===== config.mk =====
export PLATFORM = ihp-sg13g2
export DESIGN_NAME = brent_kung_64bit
export DESIGN_NICKNAME = d
export VERILOG_FILES = /design/src/rtl/brent_kung_64bit.sv
export SDC_FILE = /design/constraint.sdc
export NUM_CORES = 1
export LEC_CHECK = 0
export BUFFER_PORTS_ARGS = -buffer_cell sg13g2_buf_2
export CAP_MARGIN = 10
export CORE_ASPECT_RATIO = 2
export CORE_MARGIN = 20
export CORE_UTILIZATION = 50
export DETAILED_ROUTE_END_ITERATION = 10
export GPL_TIMING_DRIVEN = 0
export PLACE_DENSITY = 0.78
export SLEW_MARGIN = 20
export SYNTH_ARGS = -nofsm -noshare
export SYNTH_HDL_FRONTEND = slang
export SYNTH_SLANG_ARGS = --single-unit

===== constraint.sdc =====
create_clock -name clk -period 3.7 [get_ports clk]
set_clock_uncertainty 0.15 [all_clocks]
set_input_delay 0.74 -clock clk [delete_from_list [all_inputs] [get_ports clk]]
set_output_delay 0.74 -clock clk [all_outputs]
set_load 0.03 [all_outputs]

===== src/rtl/brent_kung_64bit.sv =====
// Brent-Kung parallel-prefix adder with registered sum/cout (1-cycle latency).
// Define BK_INPUT_REG_EN to register a/b/cin in front of the prefix tree (2-cycle latency).
module brent_kung_64bit #(
    parameter int WIDTH = 64
) (
    input  logic             clk,
    input  logic             rst_n,
    input  logic [WIDTH-1:0] a,
    input  logic [WIDTH-1:0] b,
    input  logic             cin,
    output logic [WIDTH-1:0] sum,
    output logic             cout
);

    localparam int LEVELS = $clog2(WIDTH);

    logic [WIDTH-1:0] op_a;
    logic [WIDTH-1:0] op_b;
    logic             op_cin;

`ifdef BK_INPUT_REG_EN
    always_ff @(posedge clk) begin
        if (!rst_n) begin
            op_a   <= '0;
            op_b   <= '0;
            op_cin <= 1'b0;
        end else begin
            op_a   <= a;
            op_b   <= b;
            op_cin <= cin;
        end
    end
`else
    assign op_a   = a;
    assign op_b   = b;
    assign op_cin = cin;
`endif

    logic [WIDTH-1:0] p_bit;
    logic [WIDTH-1:0] g_bit;
    logic [WIDTH-1:0] carry;
    logic [WIDTH-1:0] sum_next;
    logic             unused_p;

    assign p_bit = op_a ^ op_b;
    assign g_bit = op_a & op_b;

    // Up-sweep: level k merges each node at 2^k-1 spacing with the node 2^(k-1) below it.
    for (genvar k = 0; k <= LEVELS; k++) begin : up
        logic [WIDTH-1:0] g;
        logic [WIDTH-1:0] p;
        if (k == 0) begin : leaf
            assign g = {g_bit[WIDTH-1:1], g_bit[0] | (p_bit[0] & op_cin)};
            assign p = p_bit;
        end else begin : lvl
            localparam int SPAN = 1 << k;
            localparam int HALF = SPAN / 2;
            for (genvar i = 0; i < WIDTH; i++) begin : node
                if (((i + 1) % SPAN) == 0) begin : merge
                    assign g[i] = up[k-1].g[i] | (up[k-1].p[i] & up[k-1].g[i-HALF]);
                    assign p[i] = up[k-1].p[i] & up[k-1].p[i-HALF];
                end else begin : pass
                    assign g[i] = up[k-1].g[i];
                    assign p[i] = up[k-1].p[i];
                end
            end
        end
    end

    // Down-sweep: fill i = j + 2^(k-1) from completed prefix j, descending k.
    // Node i still holds its up-sweep group [i:j+1], so its propagate comes from the last up level.
    for (genvar s = 0; s < LEVELS; s++) begin : dn
        logic [WIDTH-1:0] g;
        if (s == 0) begin : seed
            assign g = up[LEVELS].g;
        end else begin : lvl
            localparam int K    = LEVELS - s;
            localparam int SPAN = 1 << K;
            localparam int HALF = SPAN / 2;
            for (genvar i = 0; i < WIDTH; i++) begin : node
                localparam int J = i - HALF;
                if ((J >= SPAN - 1) && (((J + 1) % SPAN) == 0)) begin : fill
                    assign g[i] = dn[s-1].g[i] | (up[LEVELS].p[i] & dn[s-1].g[J]);
                end else begin : pass
                    assign g[i] = dn[s-1].g[i];
                end
            end
        end
    end

    assign carry    = dn[LEVELS-1].g;
    assign sum_next = p_bit ^ {carry[WIDTH-2:0], op_cin};
    assign unused_p = ^up[LEVELS].p;

    always_ff @(posedge clk) begin
        if (!rst_n) begin
            sum  <= '0;
            cout <= 1'b0;
        end else begin
            sum  <= sum_next;
            cout <= carry[WIDTH-1];
        end
    end

endmodule


After elaboration in Yosys (flattened, before gate mapping) --
Index checks and enable logic that the tools add are counted.
Storage, ports and cells: bits in registers 65, input port bits 131, word-level logic and storage cells 304
Operators by class: bitwise operators 302
Operators with widths (count):
- 1-bit bitwise AND | 178
- 64-bit bitwise XOR | 2
- 1-bit bitwise OR | 121
- 64-bit bitwise AND | 1

Logic depth before layout (Yosys ltp) --
depth in word-level cells 24, mapped depth 22, depth with buffers taken out 19

Worst setup path before layout --
Ideal clock, no wire load.
path type input to register, start point input port b[15], end point register sum[63], arrival 3.169 ns, path slack 0.250 ns, stages 22, path through buf_4 > a22oi_1 > nand4_1 > a21oi_2 > or2_1 > and3_1 > a21oi_2 > o21ai_1 > nand4_1 > a21oi_2 > a221oi_1 > or3_1 > buf_8 > a221oi_1 > nor4_2 > a21o_2 > a221oi_1 > a221oi_1 > or3_1 > buf_8 > nand4_1 > nand4_1
On the way: word-level cells in the longest chain between the ends 19, elaborated cells on any way between the ends 26
Ends and longest elaborated chain:
- from (decl) | line 9 | input logic [WIDTH-1:0] b,
- 64-bit bitwise XOR | line 45 | assign p_bit = op_a ^ op_b;
- 1-bit bitwise AND, on equally long branches | line 60, 61
- 1-bit bitwise OR, or another cell as far along (2 in series) | line 60 | assign g[i] = up[k-1].g[i] | (up[k-1].p[i] & up[k-1].g[i-HALF]);
- 1-bit bitwise OR / 1-bit bitwise AND (equally long branches) | line 60
- 1-bit bitwise OR * | line 60
- 1-bit bitwise AND * | line 60
- 1-bit bitwise OR * | line 60
- 1-bit bitwise AND * | line 83 | assign g[i] = dn[s-1].g[i] | (up[LEVELS].p[i] & dn[s-1].g[J]);
- [... 2 more ...]
- 1-bit bitwise OR * | line 83
- 1-bit bitwise AND * | line 83
- 1-bit bitwise OR * | line 83
- 1-bit bitwise AND * | line 83
- 1-bit bitwise OR * | line 83
- 1-bit bitwise AND * | line 83
- 1-bit bitwise OR * | line 83
- 64-bit bitwise XOR * | line 92 | assign sum_next = p_bit ^ {carry[WIDTH-2:0], op_cin};
- to (signal assigned) | line 100 | sum <= sum_next;
- to (decl) | line 11 | output logic [WIDTH-1:0] sum,
Every way passes the cells marked *; elsewhere a longest branch is shown, timed or not. A chain may end at the register's enable or synchronous reset.

Final worst setup path --
start point input port a[15], end point register cout
On the way: word-level cells in the longest chain between the ends 10, elaborated cells on any way between the ends 17
Ends and longest elaborated chain:
- from (decl) | line 8 | input logic [WIDTH-1:0] a,
- 64-bit bitwise XOR | line 45
- 1-bit bitwise AND, on equally long branches | line 60, 61
- 1-bit bitwise OR, or another cell as far along (2 in series) | line 60
- 1-bit bitwise OR / 1-bit bitwise AND (equally long branches) | line 60
- 1-bit bitwise OR * | line 60
- 1-bit bitwise AND * | line 60
- 1-bit bitwise OR * | line 60
- 1-bit bitwise AND * | line 60
- 1-bit bitwise OR * | line 60
- to (signal assigned) | line 101 | cout <= carry[WIDTH-1];
- to (decl) | line 12 | output logic cout
Marked as above.

==> reports/results.txt <==
status: complete, but fails checks
failing checks: fanout limit
Max Transition Viols Final: 0
critical path class: in -> reg
slew at the pin with the worst max-slew slack: 0.255 ns
synthesized area: 9590 um^2
final wirelength: 22,200 um
clk sink count: 65
Rows: 51
Rel. slew slack: 89.8%
Sequential Power Share: 41.7%
Die Area: 32,500 um^2
switching power: 630 uW
placed cells: 953
Internal Pwr Total: 1970 uW
critical path capture point type: flip-flop
non-filler cells, final: 998
CP Max Fanout: 6
switch share: 24.2%
final core occ: 67.3%
clock share of power: 35.8%
Seq/Total Area, Yosys: 33.2%
Tap Count: 0
HP Class: in -> reg
count leader, synth: nor2_1
Reg area: 3180 um^2
wire length per cell: 22.3 um
endpoints failing setup: 0
share of layout cells above drive strength 1: 22.5%
antenna violations before repair: 0
Via Count: 5,225
dpl hpwl: 18,600 um
P&R area growth vs syn: 31.9%
drt pass-1 iters: 4
DR vias/cell: 5.24
Comb pwr share: 22.6%
Multi-input gate area: 5880 um^2
top_reg_cell synth: dfrbpq_1
Initial Util: 51.1%
io pins: 196
number of global-route vias before repair: 5,104
leading area contributor after synthesis: dfrbpq_1
VDD IR-drop max: 3.66 mV
Yosys reg bits: 65
post-synth top area share: 33.2%
nature of the critical path startpoint: input pin
H-tree levels: 4
Critical Path AT: 3.54 ns
power per cell area: 205 nW/um^2
# port buffers: 175
CTS buffer count: 17
largest net degree at the start of global routing: 17
Iter 0 DRT Violations: 294
first-pass GRT wire length: 34,000 um
Tcrit/Tclk final: 95.3%
Max Cap Violations: 0
CTS clock-pin slew for the worst setup and hold paths: 0.03 ns
Hold Fails Final Rpt: 0
LEAKAGE: 0.453 uW
Post-CTS Hold Buffers: 0
Final Wtd Congestion: 0.624
# diodes: 0
most common library cells after synthesis: nor2_1, xnor2_1, dfrbpq_1
Remaining Overflow, GRT: 0
Nets: 1,116
Die H: 236 um
clock tree buffer depth: 2
DR DRC count: 0
synth top area cells: dfrbpq_1, xnor2_1, nor2_1, o21ai_1, xor2_1
clock root cell: buf_8
CP Data Required Time: 3.72 ns
routed wl Metal3: 9430 um
Max Clock Freq: 0.284 GHz
Die X: 138 um
max-fanout violation count: 1
Antenna Violating Nets Remaining: 0
Fill cells: 1,023
core area: 18,800 um^2
Metal2 wire length: 12,100 um
Period minus WS final: 3.53 ns
CTS tree: done
total track usage: 9.51%
Post-Synthesis Cells: 706
Synth warnings: 1
Yosys cell types: 33
mean area per synthesized cell: 13.6 um^2
Metal4 WL post-DR: 744 um
-- logic make-up (layout without fill, tap and decap cells) --
| group | Yosys count | in the layout | synth area share, % |
|---|---|---|---|
| compound gates | 163 | 163 | 17.8 |
| xor+xnor | 117 | 117 | 17.7 |
| buf+inv | 67 | 295 | 5.54 |
| flops | 65 | 65 | 33.2 |
| other cells | 1 | 65 | 0.0757 |
| simple gates | 293 | 293 | 25.7 |
-- cells in the final DEF (no fill, tap or decap), types with 14 or more instances in the layout --
cell	count
buf_2	183
nor2_1	119
xnor2_1	85
dfrbpq_1	65
tiehi	65
o21ai_1	55
nand2_1	55
inv_1	51
a21oi_1	51
buf_1	35
xor2_1	32
a21o_1	20
and2_1	18
a221oi_1	17
nor3_1	16
buf_16	16
nand3_1	15
or2_1	14
-- path summary, 6_finish.rpt --
kind	to	cells after the start	slack (ns)	from
min	sum[20]$_SDFF_PN0_	2	0.51	rst_n
max	cout$_SDFF_PN0_	23	0.17	a[15]
-- power by group through the flow --
stage | clock network (uW) | registers, uW | logic (uW)
global placement | 0 | 1090 | 571
global route | 986 | 1090 | 646
detailed placement | 0 | 1090 | 580
floorplan | 0 | 1180 | 289
CTS | 947 | 1080 | 583
finish | 930 | 1080 | 586
-- worst max-delay path: stages --
cell,delay [ns]
buf_2,0.08
a22oi_1,0.10
nand4_1,0.20
buf_1,0.12
nor3_2,0.06
or3_1,0.10
a21o_1,0.13
o21ai_1,0.09
o21ai_1,0.13
nand4_1,0.15
a21oi_2,0.11
a221oi_1,0.06
or3_1,0.19
buf_8,0.09
a221oi_1,0.18
nor4_2,0.11
a21o_2,0.16
a221oi_1,0.21
a221oi_1,0.08
or3_1,0.18
buf_8,0.09
o21ai_1,0.08
a21oi_1,0.09
-- through the flow --
stage | power, uW | hold WS [ns] | setup TNS, ns | instance area (um^2) | worst slack [ns]
floorplan | 1470 | 0.712 | 0 | 10100 | 0.250
global placement | 1660 | 0.803 | -0.868 | 11600 | -0.218
detailed placement | 1670 | 0.809 | -1.23 | 11700 | -0.273
CTS | 2610 | 0.483 | 0 | 12500 | 0.0260
global route | 2720 | 0.493 | -0.0388 | 12600 | -0.0234
finish | 2600 | 0.507 | 0 | 12600 | 0.174
-- per-layer routing --
metal	vias up	track usage [%]	share of wire (%)
Metal3	113	14.1	42
Metal2	2188	25.0	54
Metal1	2924	-	-
Metal4	0	0.321	3.3
Metal5	-	0	0
-- registers in the layout, summed over array words and instances (netlist names) --
signal and cells:
cout 1, sum 64
-- final cells by class --
| cell class | count | share of cell area [%] |
|---|---|---|
| Timing Repair Buffer | 196 | 13.8 |
| Multi-Input combinational cell | 573 | 46.5 |
| Sequential cell | 65 | 25.2 |
| Buffer | 31 | 2.65 |
| Inverter | 36 | 1.55 |
| Clock inverter | 15 | 0.646 |
| Clock buffer | 17 | 5.92 |
| Tie cell | 65 | 3.73 |
-- repair_timing --
item                                    CTS  global route
endpoints found under the setup margin    0             5
resized for setup                         0             2
setup buffers                             0            13
No activity file was read; power rests on OpenSTA's default activity.
